File: src/rtl/pwm_speed_pkg.sv
// rtl/pwm_speed_pkg.sv - shared types and constants for the PWM speed driver
package pwm_speed_pkg;

  typedef enum logic [1:0] {OFF, UP, DOWN, ON} state_t;

  localparam int LVL_W      = 3;
  localparam int PWM_PERIOD = 100;

  localparam logic [LVL_W-1:0] LVL_OFF = 3'b000;
  localparam logic [LVL_W-1:0] LVL_30  = 3'b001;
  localparam logic [LVL_W-1:0] LVL_50  = 3'b010;
  localparam logic [LVL_W-1:0] LVL_100 = 3'b100;

  localparam logic [6:0] DUTY_OFF = 7'd0;
  localparam logic [6:0] DUTY_30  = 7'd30;
  localparam logic [6:0] DUTY_50  = 7'd50;
  localparam logic [6:0] DUTY_100 = 7'd100;

  typedef struct packed {
    logic       legal;
    logic [6:0] duty;
  } level_dec_t;

  // One-hot speed request; anything else (multiple bits) is illegal.
  function automatic level_dec_t decode_level(input logic [LVL_W-1:0] code);
    level_dec_t d;
    d.legal = 1'b1;
    d.duty  = DUTY_OFF;
    case (code)
      LVL_OFF: d.duty = DUTY_OFF;
      LVL_30:  d.duty = DUTY_30;
      LVL_50:  d.duty = DUTY_50;
      LVL_100: d.duty = DUTY_100;
      default: d.legal = 1'b0;
    endcase
    return d;
  endfunction

endpackage

File: src/rtl/level_sync.sv
// rtl/level_sync.sv - two-flop synchronizer for the asynchronous speed request
module level_sync
  import pwm_speed_pkg::*;
(
  input  logic             clk,
  input  logic             rst_n,
  input  logic [LVL_W-1:0] level,
  output logic [LVL_W-1:0] lvl_s
);

  logic [LVL_W-1:0] meta;

  always_ff @(posedge clk or negedge rst_n) begin
    if (!rst_n) begin
      meta  <= '0;
      lvl_s <= '0;
    end else begin
      meta  <= level;
      lvl_s <= meta;
    end
  end

endmodule

File: src/rtl/pwm_speed_driver.sv
// rtl/pwm_speed_driver.sv - slew-limited PWM motor drive from a 3-bit speed request
module pwm_speed_driver
  import pwm_speed_pkg::*;
#(
  parameter int STEP         = 5,
  parameter int RAMP_PERIODS = 4
) (
  input  logic             clk,
  input  logic             rst_n,
  input  logic             ena,
  input  logic [LVL_W-1:0] level,
  output logic             pwm_out,
  output logic [6:0]       duty,
  output logic             busy,
  output logic             fault
);

  localparam int                RDIV_W    = (RAMP_PERIODS > 1) ? $clog2(RAMP_PERIODS) : 1;
  localparam logic [6:0]        CNT_LAST  = 7'(PWM_PERIOD - 1);
  localparam logic [RDIV_W-1:0] RDIV_LAST = RDIV_W'(RAMP_PERIODS - 1);
  localparam logic [7:0]        STEP8     = 8'(STEP);
  localparam logic [6:0]        STEP7     = 7'(STEP);

  logic [LVL_W-1:0]  lvl_s;
  level_dec_t        lvl_dec;
  logic [6:0]        target;
  logic [6:0]        cnt;
  logic [RDIV_W-1:0] rdiv;
  logic              period_end;
  logic              slew_step;
  logic [7:0]        duty_inc;
  logic              up_clip;
  logic              dn_clip;
  logic [6:0]        duty_next;
  state_t            state;
  state_t            state_next;

  level_sync u_level_sync (
    .clk   (clk),
    .rst_n (rst_n),
    .level (level),
    .lvl_s (lvl_s)
  );

  assign lvl_dec = decode_level(lvl_s);

  // Target and fault track the request even while the drive is disabled.
  always_ff @(posedge clk or negedge rst_n) begin
    if (!rst_n) begin
      target <= DUTY_OFF;
      fault  <= 1'b0;
    end else begin
      fault <= !lvl_dec.legal;
      if (lvl_dec.legal) begin
        target <= lvl_dec.duty;
      end
    end
  end

  assign period_end = ena && (cnt == CNT_LAST);
  assign slew_step  = period_end && (rdiv == RDIV_LAST);

  always_ff @(posedge clk or negedge rst_n) begin
    if (!rst_n) begin
      cnt  <= '0;
      rdiv <= '0;
    end else if (ena) begin
      cnt <= period_end ? '0 : cnt + 7'd1;
      if (period_end) begin
        rdiv <= slew_step ? '0 : rdiv + 1'b1;
      end
    end
  end

  // 8-bit headroom so duty+STEP cannot wrap before clipping to target.
  assign duty_inc = {1'b0, duty} + STEP8;
  assign up_clip  = duty_inc >= {1'b0, target};
  assign dn_clip  = {1'b0, duty} <= ({1'b0, target} + STEP8);

  always_comb begin
    duty_next = duty;
    if (target > duty) begin
      duty_next = up_clip ? target : duty_inc[6:0];
    end else if (target < duty) begin
      duty_next = dn_clip ? target : duty - STEP7;
    end
  end

  always_ff @(posedge clk or negedge rst_n) begin
    if (!rst_n) begin
      duty <= DUTY_OFF;
    end else if (slew_step) begin
      duty <= duty_next;
    end
  end

  always_ff @(posedge clk or negedge rst_n) begin
    if (!rst_n) begin
      pwm_out <= 1'b0;
    end else begin
      pwm_out <= ena && (cnt < duty);
    end
  end

  always_ff @(posedge clk or negedge rst_n) begin
    if (!rst_n) begin
      state <= OFF;
    end else if (ena) begin
      state <= state_next;
    end
  end

  always_comb begin
    state_next = ON;
    if (duty < target) begin
      state_next = UP;
    end else if (duty > target) begin
      state_next = DOWN;
    end else if (duty == DUTY_OFF) begin
      state_next = OFF;
    end
  end

  always_comb begin
    busy = (state == UP) || (state == DOWN);
  end

endmodule

File: config.mk
export PLATFORM = asap7
export DESIGN_NAME = pwm_speed_driver
export DESIGN_NICKNAME = d
export VERILOG_FILES = /design/src/rtl/pwm_speed_pkg.sv /design/src/rtl/level_sync.sv /design/src/rtl/pwm_speed_driver.sv
export SDC_FILE = /design/constraint.sdc
export NUM_CORES = 1
export LEC_CHECK = 0
export BUFFER_PORTS_ARGS = -buffer_cell BUFx2_ASAP7_75t_R
export CORE_MARGIN = 1.2
export CORE_UTILIZATION = 65
export CORNER = BC
export DETAILED_ROUTE_END_ITERATION = 6
export GPL_ROUTABILITY_DRIVEN = 0
export PLACE_DENSITY = 0.86
export SLEW_MARGIN = 10
export SYNTH_ARGS = -nofsm -noshare
export SYNTH_HDL_FRONTEND = slang
export SYNTH_SLANG_ARGS = --single-unit
export TNS_END_PERCENT = 10
File: constraint.sdc
# times in ps, capacitances in fF
create_clock -name clk -period 405 [get_ports clk]
set_input_delay 20.25 -clock clk [delete_from_list [all_inputs] [get_ports clk]]
set_output_delay 20.25 -clock clk [all_outputs]
set_load 2 [all_outputs]
File: asap7_excerpts/config.mk
# Some lines of asap7/config.mk
# The design's config.mk overrides what is set with ?=.
export DONT_USE_CELLS          = *x1p*_ASAP7* *xp*_ASAP7*
export DONT_USE_CELLS          += SDF* ICG*
export PLACE_DENSITY ?= 0.60
export MIN_ROUTING_LAYER       ?= M2
export MIN_CLK_ROUTING_LAYER   ?= M4
export MAX_ROUTING_LAYER       ?= M7
File: asap7_excerpts/tech.lef
# Some lines of asap7/lef/asap7_tech_1x_201209.lef
LAYER M1
  TYPE ROUTING ;
  DIRECTION VERTICAL ;
  PITCH 0.036 ;
  WIDTH 0.018 ;
END M1
LAYER M2
  TYPE ROUTING ;
  DIRECTION HORIZONTAL ;
  WIDTH 0.018 ;
  PITCH 0.045 0.036 ;
END M2
LAYER M3
  TYPE ROUTING ;
  DIRECTION VERTICAL ;
  PITCH 0.036 ;
  WIDTH 0.018 ;
END M3
LAYER M4
  TYPE ROUTING ;
  DIRECTION HORIZONTAL ;
  PITCH 0.048 ;
  WIDTH 0.024 ;
END M4
LAYER M5
  TYPE ROUTING ;
  DIRECTION VERTICAL ;
  PITCH 0.048 ;
  WIDTH 0.024 ;
END M5
LAYER M6
  TYPE ROUTING ;
  DIRECTION HORIZONTAL ;
  PITCH 0.064 ;
  WIDTH 0.032 ;
END M6
LAYER M7
  TYPE ROUTING ;
  DIRECTION VERTICAL ;
  PITCH 0.064 ;
  WIDTH 0.032 ;
  TYPE ROUTING ;
  DIRECTION VERTICAL ;
END M7
# Some lines of asap7/lef/asap7sc7p5t_28_R_1x_220121a.lef
SITE asap7sc7p5t
  CLASS CORE ;
  SIZE 0.054 BY 0.270 ;
END asap7sc7p5t
File: asap7_excerpts/setRC.tcl
# Some lines of asap7/setRC.tcl
# kohm/um and fF/um, for estimates until the routed wires are extracted.
set_layer_rc -layer M2 -resistance 4.62311E-02 -capacitance 1.84542E-01
set_layer_rc -layer M3 -resistance 3.63251E-02 -capacitance 1.53955E-01
set_layer_rc -layer M4 -resistance 2.03083E-02 -capacitance 1.89434E-01
set_layer_rc -layer M5 -resistance 1.93005E-02 -capacitance 1.71593E-01
set_layer_rc -layer M6 -resistance 1.18619E-02 -capacitance 1.76146E-01
set_layer_rc -layer M7 -resistance 1.25311E-02 -capacitance 1.47030E-01
set_wire_rc -signal -resistance 3.23151E-02 -capacitance 1.73323E-01
set_wire_rc -clock -resistance 5.13971E-02 -capacitance 1.44549E-01
File: asap7_excerpts/cells.lib
/* Parts of the Liberty data used for synthesis and timing (excerpt, values as in the source). It
   holds, for a selection of cell families, the type with the most total area after synthesis of the
   first run. Some cells of the worst setup path after layout of the first run are included. Some of
   that path's arcs have their delay table, with only the index points near the path's slews and
   loads. Where several tables fit an arc's edges, the slowest sets its delay; tables that set no
   delay on this path are left out. All files have the units and conditions of the first. Other
   cells, attributes and tables are omitted. */
/* asap7/lib/NLDM/asap7sc7p5t_AO_RVT_FF_nldm_211120.lib.gz */
library (asap7sc7p5t_AO_RVT_FF_nldm_211120) {
  delay_model : table_lookup;
  capacitive_load_unit (1,ff);
  leakage_power_unit : "1pW";
  time_unit : "1ps";
  voltage_unit : "1V";
  nom_temperature : 0;
  nom_voltage : 0.77;
  operating_conditions (PVT_0P77V_0C) {
    process : 1;
    temperature : 0;
    voltage : 0.77;
  }
  cell (AO21x1_ASAP7_75t_R) {
    area : 0.08748;
    leakage_power () {
      value : 82.0151;
    }
    pin (Y) {
      direction : output;
      function : "(A1 * A2) + (B)";
      max_capacitance : 46.08;
    }
    pin (A1) {
      direction : input;
      capacitance : 0.620008;
    }
    pin (A2) {
      direction : input;
      capacitance : 0.634173;
    }
    pin (B) {
      direction : input;
      capacitance : 0.634463;
    }
  }
}
/* asap7/lib/NLDM/asap7sc7p5t_INVBUF_RVT_FF_nldm_220122.lib.gz */
library (asap7sc7p5t_INVBUF_RVT_FF_nldm_211120) {
  lu_table_template (delay_template_7x7_x1) {
    variable_1 : input_net_transition;
    variable_2 : total_output_net_capacitance;
  }
  cell (INVx1_ASAP7_75t_R) {
    area : 0.04374;
    pin (Y) {
      direction : output;
      function : "!A";
      max_capacitance : 46.08;
      timing () {
        related_pin : "A";
        timing_sense : negative_unate;
        timing_type : combinational;
        cell_rise (delay_template_7x7_x1) {
          index_1 ("80, 160, 320");
          index_2 ("1.44, 2.88");
          values ( \
            "20.7902, 28.861", \
            "28.3053, 39.0587", \
            "39.2435, 53.6985" \
          );
        }
      }
    }
    pin (A) {
      direction : input;
      capacitance : 0.683716;
    }
  }
}
/* asap7/lib/NLDM/asap7sc7p5t_OA_RVT_FF_nldm_211120.lib.gz */
library (asap7sc7p5t_OA_RVT_FF_nldm_211120) {
  lu_table_template (delay_template_7x7_x1) {
    variable_1 : input_net_transition;
    variable_2 : total_output_net_capacitance;
  }
  cell (OA211x2_ASAP7_75t_R) {
    area : 0.11664;
    pin (Y) {
      direction : output;
      function : "(A1 * B * C) + (A2 * B * C)";
      max_capacitance : 92.16;
      timing () {
        related_pin : "C";
        timing_sense : positive_unate;
        timing_type : combinational;
        when : "(A1 * A2 * B)";
        cell_fall (delay_template_7x7_x1) {
          index_1 ("10, 20, 40");
          index_2 ("1.44, 2.88");
          values ( \
            "28.6706, 31.5883", \
            "31.9513, 34.8739", \
            "39.046, 41.9706" \
          );
        }
      }
    }
    pin (A1) {
      direction : input;
      capacitance : 0.541166;
    }
    pin (A2) {
      direction : input;
      capacitance : 0.570419;
    }
    pin (B) {
      direction : input;
      capacitance : 0.437017;
    }
    pin (C) {
      direction : input;
      capacitance : 0.447261;
    }
  }
}
/* asap7/lib/NLDM/asap7sc7p5t_SIMPLE_RVT_FF_nldm_211120.lib.gz */
library (asap7sc7p5t_SIMPLE_RVT_FF_nldm_250407) {
  lu_table_template (delay_template_7x7) {
    variable_1 : input_net_transition;
    variable_2 : total_output_net_capacitance;
  }
  cell (AND2x2_ASAP7_75t_R) {
    area : 0.08748;
    cell_leakage_power : 91.3895;
    leakage_power () {
      value : 91.3895;
    }
    pin (Y) {
      direction : output;
      function : "(A * B)";
      max_capacitance : 92.16;
    }
    pin (A) {
      direction : input;
      capacitance : 0.565527;
    }
    pin (B) {
      direction : input;
      capacitance : 0.577011;
    }
  }
  cell (AND5x1_ASAP7_75t_R) {
    area : 0.11664;
    pin (Y) {
      direction : output;
      function : "(A * B * C * D * E)";
      max_capacitance : 368.64;
      timing () {
        related_pin : "A";
        timing_sense : positive_unate;
        timing_type : combinational;
        cell_rise (delay_template_7x7) {
          index_1 ("5, 10, 20");
          index_2 ("5.76, 11.52");
          values ( \
            "38.6892, 54.6222", \
            "39.8409, 55.7626", \
            "42.3615, 58.2987" \
          );
        }
      }
    }
    pin (A) {
      direction : input;
      capacitance : 0.565781;
    }
    pin (B) {
      direction : input;
      capacitance : 0.521039;
    }
    pin (C) {
      direction : input;
      capacitance : 0.519626;
    }
    pin (D) {
      direction : input;
      capacitance : 0.519304;
    }
    pin (E) {
      direction : input;
      capacitance : 0.560405;
    }
  }
  cell (NAND2x1_ASAP7_75t_R) {
    area : 0.08748;
    cell_leakage_power : 73.0228;
    leakage_power () {
      value : 73.0228;
    }
    pin (Y) {
      direction : output;
      function : "(!A) + (!B)";
      max_capacitance : 46.08;
    }
    pin (A) {
      direction : input;
      capacitance : 1.07898;
    }
    pin (B) {
      direction : input;
      capacitance : 1.08055;
    }
  }
  cell (OR2x2_ASAP7_75t_R) {
    area : 0.08748;
    pin (Y) {
      direction : output;
      function : "(A) + (B)";
      max_capacitance : 92.16;
      timing () {
        related_pin : "A";
        timing_sense : positive_unate;
        timing_type : combinational;
        cell_rise (delay_template_7x7) {
          index_1 ("20, 40");
          index_2 ("2.88, 5.76, 11.52");
          values ( \
            "21.135, 25.2838, 33.0865", \
            "25.4439, 29.649, 37.4877" \
          );
        }
      }
    }
    pin (A) {
      direction : input;
      capacitance : 0.574119;
    }
    pin (B) {
      direction : input;
      capacitance : 0.572042;
    }
  }
}
/* asap7/lib/NLDM/asap7sc7p5t_SEQ_RVT_FF_nldm_220123.lib */
library (asap7sc7p5t_SEQ_RVT_FF_nldm_220123) {
  lu_table_template (delay_template_7x7) {
    variable_1 : input_net_transition;
    variable_2 : total_output_net_capacitance;
  }
  cell (DFFASRHQNx1_ASAP7_75t_R) {
    area : 0.37908;
    leakage_power () {
      value : 190.671;
    }
    pin (QN) {
      direction : output;
      function : "IQN";
      max_capacitance : 46.08;
      timing () {
        related_pin : "CLK";
        timing_sense : non_unate;
        timing_type : rising_edge;
        cell_fall (delay_template_7x7) {
          index_1 ("20, 40, 80");
          index_2 ("11.52, 23.04, 46.08");
          values ( \
            "76.2625, 103.966, 157.508", \
            "80.4174, 108.155, 161.747", \
            "85.9414, 113.695, 167.257" \
          );
        }
      }
    }
    pin (CLK) {
      direction : input;
      capacitance : 0.503152;
    }
    pin (D) {
      direction : input;
      capacitance : 0.623429;
    }
    pin (RESETN) {
      direction : input;
      capacitance : 0.802909;
    }
    pin (SETN) {
      direction : input;
      capacitance : 1.16446;
    }
    ff (IQN,IQNN) {
      clear : "!SETN";
      clocked_on : "CLK";
      next_state : "!D";
      preset : "!RESETN";
    }
  }
}
-- Yosys cells after proc, flatten, opt, wreduce, memory -nomap -nowiden
Index checks and enable logic that the tools add are counted.
- bits in registers: 33
- input bits: 6
- word-level logic and storage cells: 50
- add/subtract/negate cells: 5
- $lt $le $gt $ge: 7
- eq/ne operators: 7
- mux-type cells: 11
- reductions and logical operators: 11
- operators by type and width (cell ; number):
    $mux 7 ; 5
    $lt 7x7->1 ; 3
    $pmux 7 s3 ; 1
    $add 7x3->8 const B ; 2
    $gt 7x7->1 ; 2
    $ge 8x7->1 ; 1
    $le 7x8->1 ; 1
    $mux 2 ; 4
    $add 7x1->7 const B ; 1
    $eq 7x7->1 const B ; 1
    $logic_not 7->1 ; 1
    $sub 7x3->7 const B ; 1
    $eq 2x2->1 const B ; 2
    $reduce_and 2->1 ; 2
    $reduce_or 4->1 ; 1
    $eq 3x1->1 const B ; 1
    $eq 3x2->1 const B ; 1
    $eq 3x3->1 const B ; 1
    $logic_and 1x1->1 ; 3
    $logic_not 3->1 ; 1
    $add 2x1->2 const B ; 1
    $eq 2x1->1 const B ; 1
    $reduce_bool 2->1 ; 1
    $logic_not 1->1 ; 1
    2 further kinds ; 2

-- Longest topological paths before layout
Gate-level depths: netlist of the first run.
- word-level depth: 5
- mapped depth: 11
- mapped depth without buffers: 8

-- By module
A second synthesis of the first run with hierarchy kept.
- cells, all modules: 247
- area total of the unflattened synthesis: 33.971 sq um
- by module, submodules not included (module ; instances ; cells each ; area an instance (sq um) ; sequential area each (sq um)):
    pwm_speed_driver ; 1 ; 234 ; 31.216 ; 9.477
    level_sync ; 1 ; 13 ; 2.756 ; 2.274

-- Worst setup path before layout of the first run
No wires, ideal clock.
- path kind: reg-to-reg
- start point: register duty[5]
- end point: register duty[3]
- setup time: 5.6 ps
- arrival time: 241.5 ps
- data required time: 399.4 ps
- setup slack: 157.8 ps
- cell stages (with the launch flop): 10
- clock period less this slack: 247.2 ps
- path through: DFFASRHQNx1 -> INVx2 -> OR2x2 -> AND5x1 -> AND4x1 -> OR2x2 -> BUFx6f -> NOR2x2 -> OA211x2 -> OR3x2
- word-level cells in the longest chain between the ends: 4
- RTL lines (element ; line ; source):
    from (decl) ; pwm_speed_driver.sv:13 ; output logic [6:0] duty,
    from (signal assigned) ; pwm_speed_driver.sv:93 ; duty <= duty_next;
    $add 7x3->8 / $le 7x8->1 (equally long branches) ; pwm_speed_driver.sv:76, pwm_speed_driver.sv:78 ;
    $ge 8x7->1 / $mux 7 (equally long branches) ; pwm_speed_driver.sv:77, pwm_speed_driver.sv:85 ;
    $mux 7 (on tied branches) ; pwm_speed_driver.sv:83, pwm_speed_driver.sv:84 ;
    $mux 7 ; pwm_speed_driver.sv:82 ; if (target > duty) begin
Parallel ways exist; a longest one is shown, timed or not. The select of a mux whose other input is x is not followed.
A chain may end at the register's enable or synchronous reset.

-- Final worst setup path of the first run
- start point: register target[4]
- end point: register duty[3]
- word-level cells in the longest chain between the ends: 5
- RTL lines (element ; line ; source):
    from (decl) ; pwm_speed_driver.sv:26 ; logic [6:0] target;
    from (signal assigned) ; pwm_speed_driver.sv:55 ; target <= lvl_dec.duty;
    $add 7x3->8 ; pwm_speed_driver.sv:78 ; assign dn_clip = {1'b0, duty} <= ({1'b0, target} + STEP8);
    $le 7x8->1 ; pwm_speed_driver.sv:78 ;
    $mux 7 ; pwm_speed_driver.sv:85 ; duty_next = dn_clip ? target : duty - STEP7;
    $mux 7 ; pwm_speed_driver.sv:84 ; end else if (target < duty) begin
    $mux 7 ; pwm_speed_driver.sv:82 ;
Parallel ways exist; a longest one is shown, timed or not. The select of a mux whose other input is x is not followed.

-- Cells and area after synthesis of the first run, for the excerpt's cell types
- instances and area (cell type ; number ; area (sq um)):
    DFFASRHQNx1 ; 31 ; 11.751
    NAND2x1 ; 24 ; 2.100
    AND2x2 ; 17 ; 1.487
    AO21x1 ; 17 ; 1.487
    OA211x2 ; 7 ; 0.816
    INVx1 ; 17 ; 0.744
    OR2x2 ; 6 ; 0.525
    AND5x1 ; 1 ; 0.117
    other types (30) ; 144 ; 16.665
    all cells ; 264 ; 35.692

-- Slew, load and delay along the final worst setup path of the first run
With extracted wires. A load is pins plus wire; the timer also models wire resistance, so a delay can differ from the table's value at that load.
- path kind: reg-to-reg
- clock arrival at the launching flip-flop: 36.2 ps
- arc by arc (cell type ; timing arc ; edges ; wire delay to the input (ps) ; slew at the input (ps) ; fanout ; output load (fF) ; arc delay (ps) ; output arrival (ps)):
    DFFASRHQNx1 ; CLK->QN ; rise->fall ; 0.0 ; 20.7 ; 14 ; 14.11 ; 82.0 ; 118.2
    INVx1 ; A->Y ; fall->rise ; 0.5 ; 83.1 ; 4 ; 2.81 ; 28.8 ; 147.5
    AO21x1 ; B->Y ; rise->rise ; 0.1 ; 35.7 ; 1 ; 0.68 ; 16.1 ; 163.7
    AND5x1 ; A->Y ; rise->rise ; 0.1 ; 8.7 ; 1 ; 1.02 ; 26.4 ; 190.1
    AND4x1 ; D->Y ; rise->rise ; 0.1 ; 13.9 ; 3 ; 2.66 ; 29.4 ; 219.7
    OR2x2 ; A->Y ; rise->rise ; 0.2 ; 22.1 ; 8 ; 8.86 ; 28.9 ; 248.7
    NOR2x2 ; A->Y ; rise->fall ; 2.4 ; 32.2 ; 3 ; 3.23 ; 15.7 ; 266.9
    OA211x2 ; C->Y ; fall->fall ; 0.5 ; 18.9 ; 1 ; 0.80 ; 30.3 ; 297.6
    OR3x2 ; C->Y ; fall->fall ; 0.1 ; 9.5 ; 1 ; 0.73 ; 23.8 ; 321.5
- arrival time: 321.5 ps
- data required time: 440.0 ps
- setup slack: 118.4 ps

==> impl_summary.md, run 1 <==
GRT
The pin count of the biggest net entering global routing is 32. The overall fraction of global-route tracks in use is 8.231%. The first global-routing pass estimated 1040 µm of wire.

The total grt overflow is 0. The via count of the first global-routing pass is 2235.

Route
The routed length on M2 is 223 µm. In this run, the number of DRC markers left after iteration 0 of detailed routing was 39. The final antenna-violating net count is 0.

Detailed routing inserted a total of 2525 vias. The amount of wire on M4 after detailed routing is 64 µm. The routed design uses 332 µm of M3 wire. Before antenna repair, the detailed router went through 4 iterations.

Dividing the detail-routed wire length by the instance count gives 1.804 µm. The overall routed net length is 635 µm. In the routed design, unresolved DRC markers number 0.

Using the TritonRoute via totals, the vias-per-cell ratio works out to 7.173.

Timing
Across the routed clock network, the largest skew measured is 3.219 ps. The setup violation total in the final timing report is 0. The number of pins with negative max-slew slack in the final report was 0. Setup repair after global routing left no endpoint under its margin. The slew at the pin closest to its max-slew limit is 99.74 ps. The accumulated negative setup slack is 0 ps. The worst pin sits at a relative slew slack of 68.83%. After layout, the worst path uses 70.76% of the clock period. Static timing analysis puts the maximum clock frequency at 3490 MHz. The clock period minus worst slack is 286.6 ps. The count of endpoints failing hold in the final timing report was 0.

Synth
In this run, synthesis produced a sequential element count of 31. The most repeated cell in the gate-level netlist after synthesis is DFFASRHQNx1. The largest area contributor in the netlist is DFFASRHQNx1. The synthesized design devotes to its leading area cell type 32.92% of total area. The mapped netlist covers 35.69 µm².

Among all flip-flop cells after synthesis, the most frequent one is DFFASRHQNx1. The post-synthesis cell count is 264. The average instance area after synthesis is 0.1352 µm². The total number of yosys warnings is 1. After synthesis, the most frequently instantiated cells are 31 x DFFASRHQNx1, 24 x NAND2x1, 17 x AND2x2, 17 x AO21x1, 17 x INVx1. The number of library cell types mapped by synthesis is 38. The sequential area share after synthesis is 32.92%. Of all flip-flops after synthesis, the portion carrying an async set or reset was 100.0%. Yosys attributes the largest share of cell area to DFFASRHQNx1 33%, NAND2x1 5.9%, AND2x2 4.2%.

Hold path
The worst min-delay path endpoint is u_level_sync.meta[1]. Counting instances, the worst hold path has a depth of 3. The launch instance of the worst min-delay path is level[1]. The class of the most critical hold timing path is in -> reg.

Critical path
In this run the critical register-to-register path is launched from target[4]. STA classifies the critical path startpoint as a flip-flop. The nature of the critical path endpoint is a flip-flop. The endpoint identified for the worst register-to-register timing path is duty[3]. The cell family contributing the most delay on the critical path is simple AND/OR/NAND/NOR gates.

The critical path is of the reg -> reg type. The number of cells traversed by the worst register-to-register path is 8. The cell at the slowest stage of the critical path is DFFASRHQNx1. The maximum cell stage delay along the critical path is 82 ps.

The reg-to-reg setup timing slack is 118 ps. The required time of the critical path is 440 ps. The critical path goes through INVx1 -> AO21x1 -> AND5x1 -> AND4x1 -> OR2x2 -> NOR2x2 -> OA211x2 -> OR3x2. Along the worst path, the maximum fanout reaches 14.

For the worst setup path, the data arrival time is 322 ps. In this run the number of cells on the critical path is 8. The number of buffer and inverter instances along the worst setup path is 1.

Clocking
In this run the number of H-tree levels came out at 2. The number of hold buffers added after CTS was 8. The CTS tree is built. The total of cells resized after clock tree synthesis is 0. The maximum count of clock buffers along a single path is 2. The insertion delay to the later sink of the worst-skew pair is 37 ps.

The clock drives 31 sinks. The clock-pin slew of the registers on the worst-case setup and hold paths is 21 ps. The root buffer cell chosen for the clock tree is BUFx2. TritonCTS created 5 clock buffers. The count of buffers added by post-CTS timing repair for setup is 0.

Pwr
The worst-case vdd ir drop is 1.913 mV. The cell area power density is 9493 nW/µm². The leakage power is 21.13 nW.

Cells and area
The final non-filler cell total is 352. The share of final-layout standard cells stronger than drive strength 1 is 35.00%. The antenna diode count is 0. The post-synthesis to final-layout area growth is 8.047%. For this run, the post-layout net count is 305.

Floorplan
The area of the core is 51.55 µm². The die is 9.810 µm tall. In this run the count of I/O pins placed on the die edge is 16. Measured along the x axis, the die boundary spans 9.810 µm. The initial core utilization is 69.23%. The area of the die is 96.24 µm². After floorplanning, the core was divided into 26 placement rows.

Place
The detailed-placement wirelength estimate is 470.2 µm. The total placed cells including tap cells is 336. The count of buffers added on input and output ports is 15.

Run status
The run finished with clean final reports.

Job
Max-cap violations in this run came to 0.
-- cell usage in the layout, fill, tap and decap left out, types with 12 or more instances in the layout --
master       count
BUFx2           30
DFFASRHQNx1     31
AO21x1          17
OA21x2          12
AND2x2          17
TIEHIx1         31
NAND2x1         24
INVx1           17
-- how the worst max path moves through the flow --
stage / from / to / slack, ps
floorplan: duty[5] / duty[3] / 158
global placement: target[4] / duty[3] / 125
detailed placement: target[4] / duty[3] / 123
CTS: target[4] / duty[3] / 120
global route: target[4] / duty[3] / 108
finish: target[4] / duty[3] / 118
-- flip-flops by register name (all words and copies together) (netlist names) --
register,flops
state,2
cnt,7
target,5
duty,7
rdiv,2
u_level_sync.lvl_s,3
pwm_out,1
u_level_sync.meta,3
fault,1
-- worst reg2reg max path: stages (launching register included) --
cell and delay [ps]:
DFFASRHQNx1 82, INVx1 29, AO21x1 16, AND5x1 26, AND4x1 30, OR2x2 29
NOR2x2 18, OA211x2 31, OR3x2 24
-- final cells by class --
class,count,area [µm²]
Clock buffer,8,0.7436
Fill cell,267,12.99
Inverter,22,1.079
Multi-Input combinational cell,185,20.44
Sequential cell,31,11.75
Tap cell,52,1.516
Tie cell,31,1.356
Timing Repair Buffer,23,1.677
-- where the power goes --
part | total [mW] | internal, mW | leakage (nW) | switching [mW]
logic | 0.124 | 0.0695 | 17.1 | 0.0544
registers | 0.163 | 0.119 | 3.53 | 0.0437
clock network | 0.0793 | 0.0395 | 0.533 | 0.0399
total | 0.366 | 0.228 | 21.1 | 0.138
-- stage by stage --
stage	area (µm²)	util (%)	hold WS (ps)	worst slack, ps	power [mW]
after detailed placement	37.24	72.23	21.36	122.8	0.2865
after global routing	38.56	74.80	1.691	108.4	0.3763
after global placement	37.24	72.23	21.33	124.5	0.2843
after CTS	38.56	74.80	2.782	119.9	0.3655
after floorplan	37.00	-	3.347	157.8	0.2838
final	38.56	74.80	3.632	118.4	0.3661
-- layer usage --
layer  share of wire [%]  track usage, %  vias up
M2                    35           17.62     1393
M5                   2.4           2.376        0
M4                    10           2.206       18
M3                    52           17.48      168
M6                     0               0        0
M1                     -               -      946
M7                     0               0        -
-- cell families after synthesis --
logic type | after synthesis | synth area share, %
AO/OA/AOI/OAI | 75 | 25.29
adder cells (fa/ha/maj) | 9 | 3.309
XOR/XNOR | 11 | 4.943
buffers and inverters | 47 | 9.681
AND/OR/NAND/NOR | 90 | 23.73
flip-flops | 31 | 32.92
other | 1 | 0.1225
Power figures use the tool's default switching activity.
==> inputs of run 2 (changes only) <==
Settings changed: CORE_UTILIZATION 65 to 61, PLACE_DENSITY 0.86 to 0.82.
Clock period 405 ps to 270 ps, I/O delays scaled along.
==> run 2 against run 1 <==
Critical path depth did not move. Final cell count rose by 8.0%. Routed wire length rose by 2.5%. Non-clock buffer count rose by 26. Die area rose by 4.9%. Combinational power rose by 95%. Sequential power rose by 32%. Global-route usage rose by 0.10 points. First-iteration DRC count rose by 54%. Largest power group is now combinational cells.
==> impl_summary.md, run 2 (same netlist as run 1, synthesis figures left out) <==
Timing
The count of endpoints failing hold in the final timing report is 0 (unchanged). The number of pins with negative max-slew slack in the final report is 0 (unchanged). The ratio of final minimum period to clock period came to 97.01% (+26 points). The clock period minus worst slack is 261.9 ps (-24.63 ps). The accumulated negative setup slack is 0 ps (unchanged). The setup violation total in the final timing report is 0 (unchanged). The headroom to the max-slew limit is 68.63% (-0.20 points). The slack of the critical path came to 8.066 ps (-110.4 ps). The slew at the pin closest to its max-slew limit is 100.4 ps (+0.6498 ps). The peak clock frequency supported by timing is 3818 MHz (+9.4%). The worst clock skew on the final layout was 4.246 ps (+1.027 ps). Setup repair after global routing left no endpoint under its margin.

Floorplan
The die height is 10.05 µm (+2.4%). The initial core utilization is 64.76% (-4.5 points). The top-level I/O count is 16 (unchanged). The area of the die came to 101.0 µm² (+4.9%).

The count of standard-cell rows came to 27 (+3.8%). The area of the core is 55.11 µm² (+6.9%). The horizontal die dimension is 10.05 µm (+2.4%).

Place
The detailed-placement wirelength estimate is 512 µm (+8.9%). The total placed cells including tap cells is 359 (+6.8%). The post-placement setup slack is 13.61 ps (-109.2 ps).

The port buffer count is 15 (unchanged).

Clocking
The maximum count of clock buffers along a single path is 2 (unchanged). The count of buffers added by post-CTS timing repair for setup is 0 (unchanged). The total of cells resized after clock tree synthesis came to 0 (unchanged). The clock-pin slew of the registers on the worst-case setup and hold paths was 22 ps (+2 ps).

The sink count of the clock tree is 31 (unchanged). The CTS tree is built. The total CTS buffers was 5 (unchanged).

The H-tree depth came to 2 (unchanged). The insertion delay to the later sink of the worst-skew pair was 38 ps (about the same). The root buffer cell is BUFx2.

Route
The number of detailed-routing iterations run before antenna repair came to 4 (unchanged). The overall routed net length came to 651 µm (+2.5%). The amount of wire on M4 after detailed routing is 54 µm (-16%). The number of DRC violations after detailed routing came to 0 (unchanged). The first-iteration detailed-routing DRC count is 60 (+54%). The routed length per instance is 1.713 µm (-5.0%). The routed length on M2 is 225 µm (+0.90%). The M3 routed wirelength is 355 µm (+6.9%). The overall via count from detail_route was 2569 (+1.7%). The final antenna-violating net count is 0 (unchanged). The ratio of routed vias to standard cells is 6.761 (-5.8%).

Critical path
The worst register-to-register path begins at duty[4]. The largest fanout of any net on the critical path came to 9 (-5). The reg-to-reg setup timing slack was 8 ps (-110 ps). The arrival time of data at the critical path endpoint came to 297 ps (-24 ps). The worst setup path is launched from a flip-flop.

The nature of the critical path endpoint is a flip-flop. The required time of the critical path is 305 ps (-135 ps). The type of the worst setup path is reg -> reg. The launching instance or port of the critical path is duty[4].

Pwr
The cell area power density is 14160 nW/µm² (+49%). The part of the total power dissipated in sequential elements is 37.2% (-7.3 points). The switching power of the nets was 0.2123 mW (+54%).

The total power of the final layout is 0.5789 mW (+58%). The worst-case vdd ir drop is 3.458 mV (+81%). The clock power share was 21.1% (-0.6 points). The logic gate share of total power is 41.8% (+7.9 points). The leakage power is 23.51 nW (+11%).

The internal cell power is 0.3665 mW (+61%). The switching portion of total power came to 36.68% (-1.0 points).

Hold path
The class of the most critical hold timing path is in -> reg. The launch instance of the worst min-delay path is level[2].

Cells and area
The share of final-layout standard cells stronger than drive strength 1 is 40.18% (+5.2 points). In the final layout, the registers with the most flip-flops are cnt (7), duty (7), target (5). The register cell area after layout is 11.75 µm² (unchanged).

The utilization of the core after routing is 74.15% (-0.65 points). From synthesis to final layout, the design area changed by 14.50%. Leaving out fill and tap cells, the most frequent cells in the layout are 34 x BUFx2, 31 x DFFASRHQNx1, 31 x TIEHIx1, 24 x NAND2x1, 21 x BUFx3. The commonest non-fill, non-tap cell in the layout is BUFx2.

The antenna diode count is 0 (unchanged). The total area of multi-input combinational cells is 20.44 µm² (unchanged). The filler cell count in the final layout was 298 (+12%). The final layout net count is 331 (+8.5%). The final non-filler cell total is 380 (+8.0%).

GRT
The overall fraction of global-route tracks in use was 8.335% (+0.10 points). The via count of the first global-routing pass is 2388 (+6.8%). The total grt overflow is 0 (unchanged). The pin count of the biggest net entering global routing came to 32 (unchanged). The wire length of the first global-routing pass was 1088 µm (+4.6%).

Run status
The flow ran to the end, and the final reports show no timing, DRC or antenna violations.

Job
The max-capacitance violation count came to 0 (unchanged).
[run 2: cell count changes in the layout (fill, tap and decap cells not counted)]
cell | before | now
BUFx3 | 0 | 21
BUFx8 | 0 | 2
BUFx2 | 30 | 34
BUFx12 | 1 | 0
[run 2: path summary, 6_finish.rpt]
path,to,cells after the start
worst max-delay path,duty[3],8
worst min-delay path,u_level_sync.meta[2],4
worst min register to register,u_level_sync.lvl_s[2],1
max in group asynchronous,state[0],3
worst max register to register,duty[3],8
min in group asynchronous,fault,3
[run 2: metal layers]
metal | vias to the layer above | track usage, % | share of wire (%)
M4 | 19 | 1.583 | 8.3
M3 | 154 | 19.06 | 55
M7 | - | 0 | 0
M6 | 0 | 0 | 0
M1 | 998 | - | -
M5 | 0 | 2.149 | 2.3
M2 | 1398 | 17.15 | 35
[run 2: worst max-delay path, cell delays in order (launching register included)]
cell         delay [ps]
DFFASRHQNx1          69
OA211x2              42
AOI211x1             18
OA22x2               21
OA31x2               21
OA21x2               25
INVx1                13
OA211x2              24
OR3x2                22
[run 2: area by class of cell]
class	instances	area share [%]
clock buffer	8	1.927
inverter	22	2.640
multi-input combinational	185	50.02
sequential	31	28.75
tap	54	3.853
tie	31	3.318
timing repair buffer	49	9.490
[run 2: what timing repair did]
item	in CTS	in global routing
endpoints found under the hold margin	35	7
hold buffers	11	2
endpoints found under the setup margin	0	0
[run 2: through the flow]
stage	instance area, µm²	hold WS (ps)
4_1_cts	40.72	0.3832
3_3_place_gp	39.13	14.58
2_1_floorplan	37.00	-3.404
6_report	40.87	9.130
5_1_grt	40.87	7.118
3_5_place_dp	39.13	14.61
[run 2: power by group through the flow]
stage / combinational [mW] / sequential [mW] / clock, mW
finish: 0.242 / 0.215 / 0.122
global route: 0.251 / 0.217 / 0.129
CTS: 0.240 / 0.215 / 0.123
detailed placement: 0.236 / 0.219 / 0
global placement: 0.233 / 0.218 / 0
floorplan: 0.222 / 0.204 / 0
==> inputs of run 3 (changes only) <==
--- a/config.mk
+++ b/config.mk
@@ -16,4 +16,6 @@
 export SYNTH_ARGS = -nofsm -noshare
 export SYNTH_HDL_FRONTEND = slang
+export SYNTH_HIERARCHICAL = 1
+export SYNTH_MINIMUM_KEEP_SIZE = 0
 export SYNTH_SLANG_ARGS = --single-unit
 export TNS_END_PERCENT = 10
==> constraint.sdc (replaced) <==
# times in ps, capacitances in fF
create_clock -name clk -period 270 [get_ports clk]
set_input_delay 13.5 -clock clk [delete_from_list [all_inputs] [get_ports clk]]
set_output_delay 13.5 -clock clk [all_outputs]
set_load 5 [all_outputs]
==> run 3 against run 2 <==
The run now ends with hold timing unresolved. Final cell count down 2.1%. Combinational power up 19%. Sequential cell count unchanged. Largest power group unchanged. Global-route usage up 0.23 points. Sequential power about the same. Non-clock buffer count down 1. Critical endpoint is now duty[2]. Area after synthesis down 4.8%. Worst setup slack better by 3.0 ps. Core utilization up 0.30 points. Register-to-register slack better by 3 ps. Largest cell class unchanged. Clock skew down 0.76 ps.
==> impl_summary.md, run 3 <==
Critical path
The critical register-to-register path endpoint is duty[2]. The termination of the worst setup path is duty[2]. The reg-to-reg setup timing slack was 11 ps (+3 ps).

The required time of the critical path is 296 ps (-9 ps). The arrival time of data at the critical path endpoint is 285 ps (-12 ps). The worst setup path is of the reg -> reg kind. The critical path startpoint category is a flip-flop. The startpoint identified for the worst register-to-register timing path is duty[1]. The number of cells traversed by the worst register-to-register path was 8 (unchanged). The largest fanout of any net on the critical path is 8 (-1). The nature of the critical path endpoint is a flip-flop. Tracing the worst setup path back leads to its startpoint at duty[1].

Synth
The average instance area after synthesis is 0.1375 µm² (+1.7%). The most used flip-flop cell after synthesis is DFFASRHQNx1. The biggest area contributor in the post-synthesis netlist is DFFASRHQNx1.

The area fraction in compound gates after synthesis was 25.32% (+0.036 points). The total number of yosys warnings came to 33 (+32). The sequential area share after synthesis was 34.59% (+1.7 points). The post-synthesis async set-or-reset flop share is 100.0% (unchanged). Yosys instantiated no cell more often than DFFASRHQNx1.

The post-synthesis cell count is 247 (-6.4%). The area share of fa/ha/maj cells after synthesis is 2.704% (-0.60 points). The combined area of all synthesized cells came to 33.97 µm² (-4.8%). The simple-gate share of the synthesized area came to 22.36% (-1.4 points). Ranked by instance count, the synthesized netlist is headed by 31 x DFFASRHQNx1, 19 x INVx1, 16 x OR3x1.

The xor-xnor portion of the synthesized cell area is 6.652% (+1.7 points). After synthesis, the cell types taking the most area are DFFASRHQNx1 35%, XNOR2x2 4.2%, OR3x1 4.1%. The number of library cell types mapped by synthesis came to 40 (+5.3%). By area, the combinational part of the netlist is dominated by compound AO/OA/AOI/OAI gates. The fraction of synthesized cell area taken by the top area cell type came to 34.59% (+1.7 points).

The flip-flop and latch count after synthesis was 31 (unchanged).

Clocking
The insertion delay to the later sink of the worst-skew pair is 39 ps (about the same). The total CTS buffers is 5 (unchanged). The CTS tree is built. The maximum count of clock buffers along a single path was 2 (unchanged). The clock-pin slew of the registers on the worst-case setup and hold paths is 25 ps (+2 ps).

The sink count of the clock tree is 31 (unchanged). The hold-fix buffer count after cts was 11 (unchanged). The H-tree depth was 2 (unchanged). The total of cells resized after clock tree synthesis is 0 (unchanged). The root buffer cell is BUFx2.

The count of buffers added by post-CTS timing repair for setup is 0 (unchanged).

Job
The max-capacitance violation count was 0 (unchanged).

Route
The final antenna-violating net count was 0 (unchanged). The routed length per instance came to 1.788 µm (+4.3%). The ratio of routed vias to standard cells is 7.013 (+3.7%). The overall via count from detail_route is 2609 (+1.6%).

The overall routed net length is 665 µm (+2.2%). The number of detailed-routing iterations run before antenna repair is 4 (unchanged). The number of DRC violations after detailed routing is 0 (unchanged).

The first-iteration detailed-routing DRC count was 46 (-23%).

Run status
The final reports fail on hold timing. The run finished, with violations left.

Pwr
The total power of the final layout is 0.6248 mW (+7.9%). The leakage power came to 21.60 nW (-8.1%). The cell area power density is 15560 nW/µm² (+9.9%). The worst-case vdd ir drop was 4.130 mV (+19%).

Floorplan
The horizontal die dimension is 9.862 µm (-1.9%). The area of the core is 53.93 µm² (-2.1%). The die height is 9.862 µm (-1.9%). The initial core utilization is 62.99% (-1.8 points). The top-level I/O count came to 16 (unchanged). The area of the die is 97.26 µm² (-3.7%).

The count of standard-cell rows was 27 (unchanged).

Cells and area
The post-synthesis to final-layout area growth is 18.20%. Leaving out fill and tap cells, the most frequent cells in the layout are 32 x BUFx2, 31 x DFFASRHQNx1, 31 x TIEHIx1, 22 x BUFx3, 19 x INVx1. Leaving out fill and tap cells, the most frequent cell in the layout is BUFx2. The antenna diode count is 0 (unchanged). The final layout net count is 323 (-2.4%). The largest registers in the layout are cnt (7), duty (7), target (5). The utilization of the core after routing is 74.45% (+0.30 points). The share of final-layout standard cells stronger than drive strength 1 is 41.19% (+1.0 points).

Timing
The clock period minus worst slack was 258.9 ps (-3.034 ps). Setup repair after global routing left no endpoint under its margin. The peak clock frequency supported by timing was 3862 MHz (+1.2%). The worst clock skew on the final layout was 3.490 ps (-0.7559 ps). The accumulated negative setup slack is 0 ps (unchanged).

The headroom to the max-slew limit is 68.14% (-0.49 points). The count of endpoints failing hold in the final timing report is 9 (+9). The setup violation total in the final timing report is 0 (unchanged). The smallest hold slack was -2.649 ps (-11.78 ps). The number of pins with negative max-slew slack in the final report is 0 (unchanged). The ratio of final minimum period to clock period is 95.89% (-1.1 points). The slack of the critical path came to 11.10 ps (+3.034 ps).

The slew at the pin closest to its max-slew limit came to 102.0 ps (+1.578 ps).

GRT
The M2 track demand over resource in global routing is 19.70% (+2.6 points). The highest-utilization routing layer at the global route stage is M2. The via count of the first global-routing pass is 2283 (-4.4%). The pin count of the biggest net entering global routing is 32 (unchanged).

The fraction of M3 tracks used by global routing is 17.07% (-2.0 points). The wire length of the first global-routing pass was 1072 µm (-1.5%). The total grt overflow came to 0 (unchanged).

The global-route track usage on M4 is 2.359% (+0.78 points). The overall fraction of global-route tracks in use is 8.560% (+0.23 points).

Hold path
The class of the most critical hold timing path is in -> async.

Place
The detailed-placement wirelength estimate is 511.3 µm (-0.14%). The post-placement setup slack was 16.09 ps (+2.483 ps). The port buffer count is 15 (unchanged).
[run 3: changes by cell type after synthesis, sizes merged, moves of 4 or more]
cell   before  now
NAND2      24    8
AND3        9   14
AO22        2    6
NAND3       5    1
AO21       17   12
AND2       17   13
OR3        10   19
BUF        25   14
INV        22   29
OA21       12    8
[run 3: through the flow]
stage	instances	hold WS (ps)	area, µm²
final	372	-2.649	40.15
after detailed placement	353	14.61	38.59
after CTS	372	1.611	40.15
after floorplan	276	-3.404	35.24
after global routing	372	1.090	40.15
after global placement	353	14.55	38.59
[run 3: report_power, final]
part | switching, mW | leakage (nW) | internal, mW
sequential | 0.0316 | 3.64 | 0.186
clock | 0.0636 | 0.554 | 0.0569
combinational | 0.142 | 17.4 | 0.145
total | 0.237 | 21.6 | 0.387
[run 3: critical path, stage by stage, from the launching register on]
cell	delay, ps
DFFASRHQNx1	61
OA21x2	33
OR3x2	31
AO21x1	17
OA211x2	26
AO211x2	20
NAND2x1	18
OR3x1	17
AND4x1	22
[run 3: layout make-up]
cell class / instances / area (µm²)
clock buffer: 7 / 0.6707
inverter: 29 / 1.516
fill: 280 / 13.78
tap: 54 / 1.575
multi-input combinational: 171 / 19.38
sequential: 31 / 11.75
timing repair buffer: 48 / 3.820
clock inverter: 1 / 0.08748
tie: 31 / 1.356
[run 3: logic make-up (layout without fill, tap and decap cells)]
family          Yosys count  after routing
xor+xnor                 14             14
simple gates             82             82
buf+inv                  43             85
other cells               2             31
compound gates           68             68
flops                    31             31
fa+ha+maj                 7              7
[run 3: worst min-delay path by stage]
| stage | from | to | slack [ps] | cells past startpoint |
|---|---|---|---|---|
| final | rst_n | state[0] | -3 | 2 |
| after global routing | rst_n | state[1] | 1 | 2 |
| after CTS | rst_n | state[1] | 2 | 2 |
| after detailed placement | level[2] | u_level_sync/meta[2] | 15 | 1 |
| after global placement | level[2] | u_level_sync/meta[2] | 15 | 1 |
| after floorplan | rst_n | cnt[0] | -3 | 0 |
[run 3: metal layers]
layer / routed length [µm] / vias up
M4: 74 / 27
M5: 18 / 0
M1: - / 979
M6: 0 / 0
M7: 0 / -
M2: 241 / 1411
M3: 330 / 192
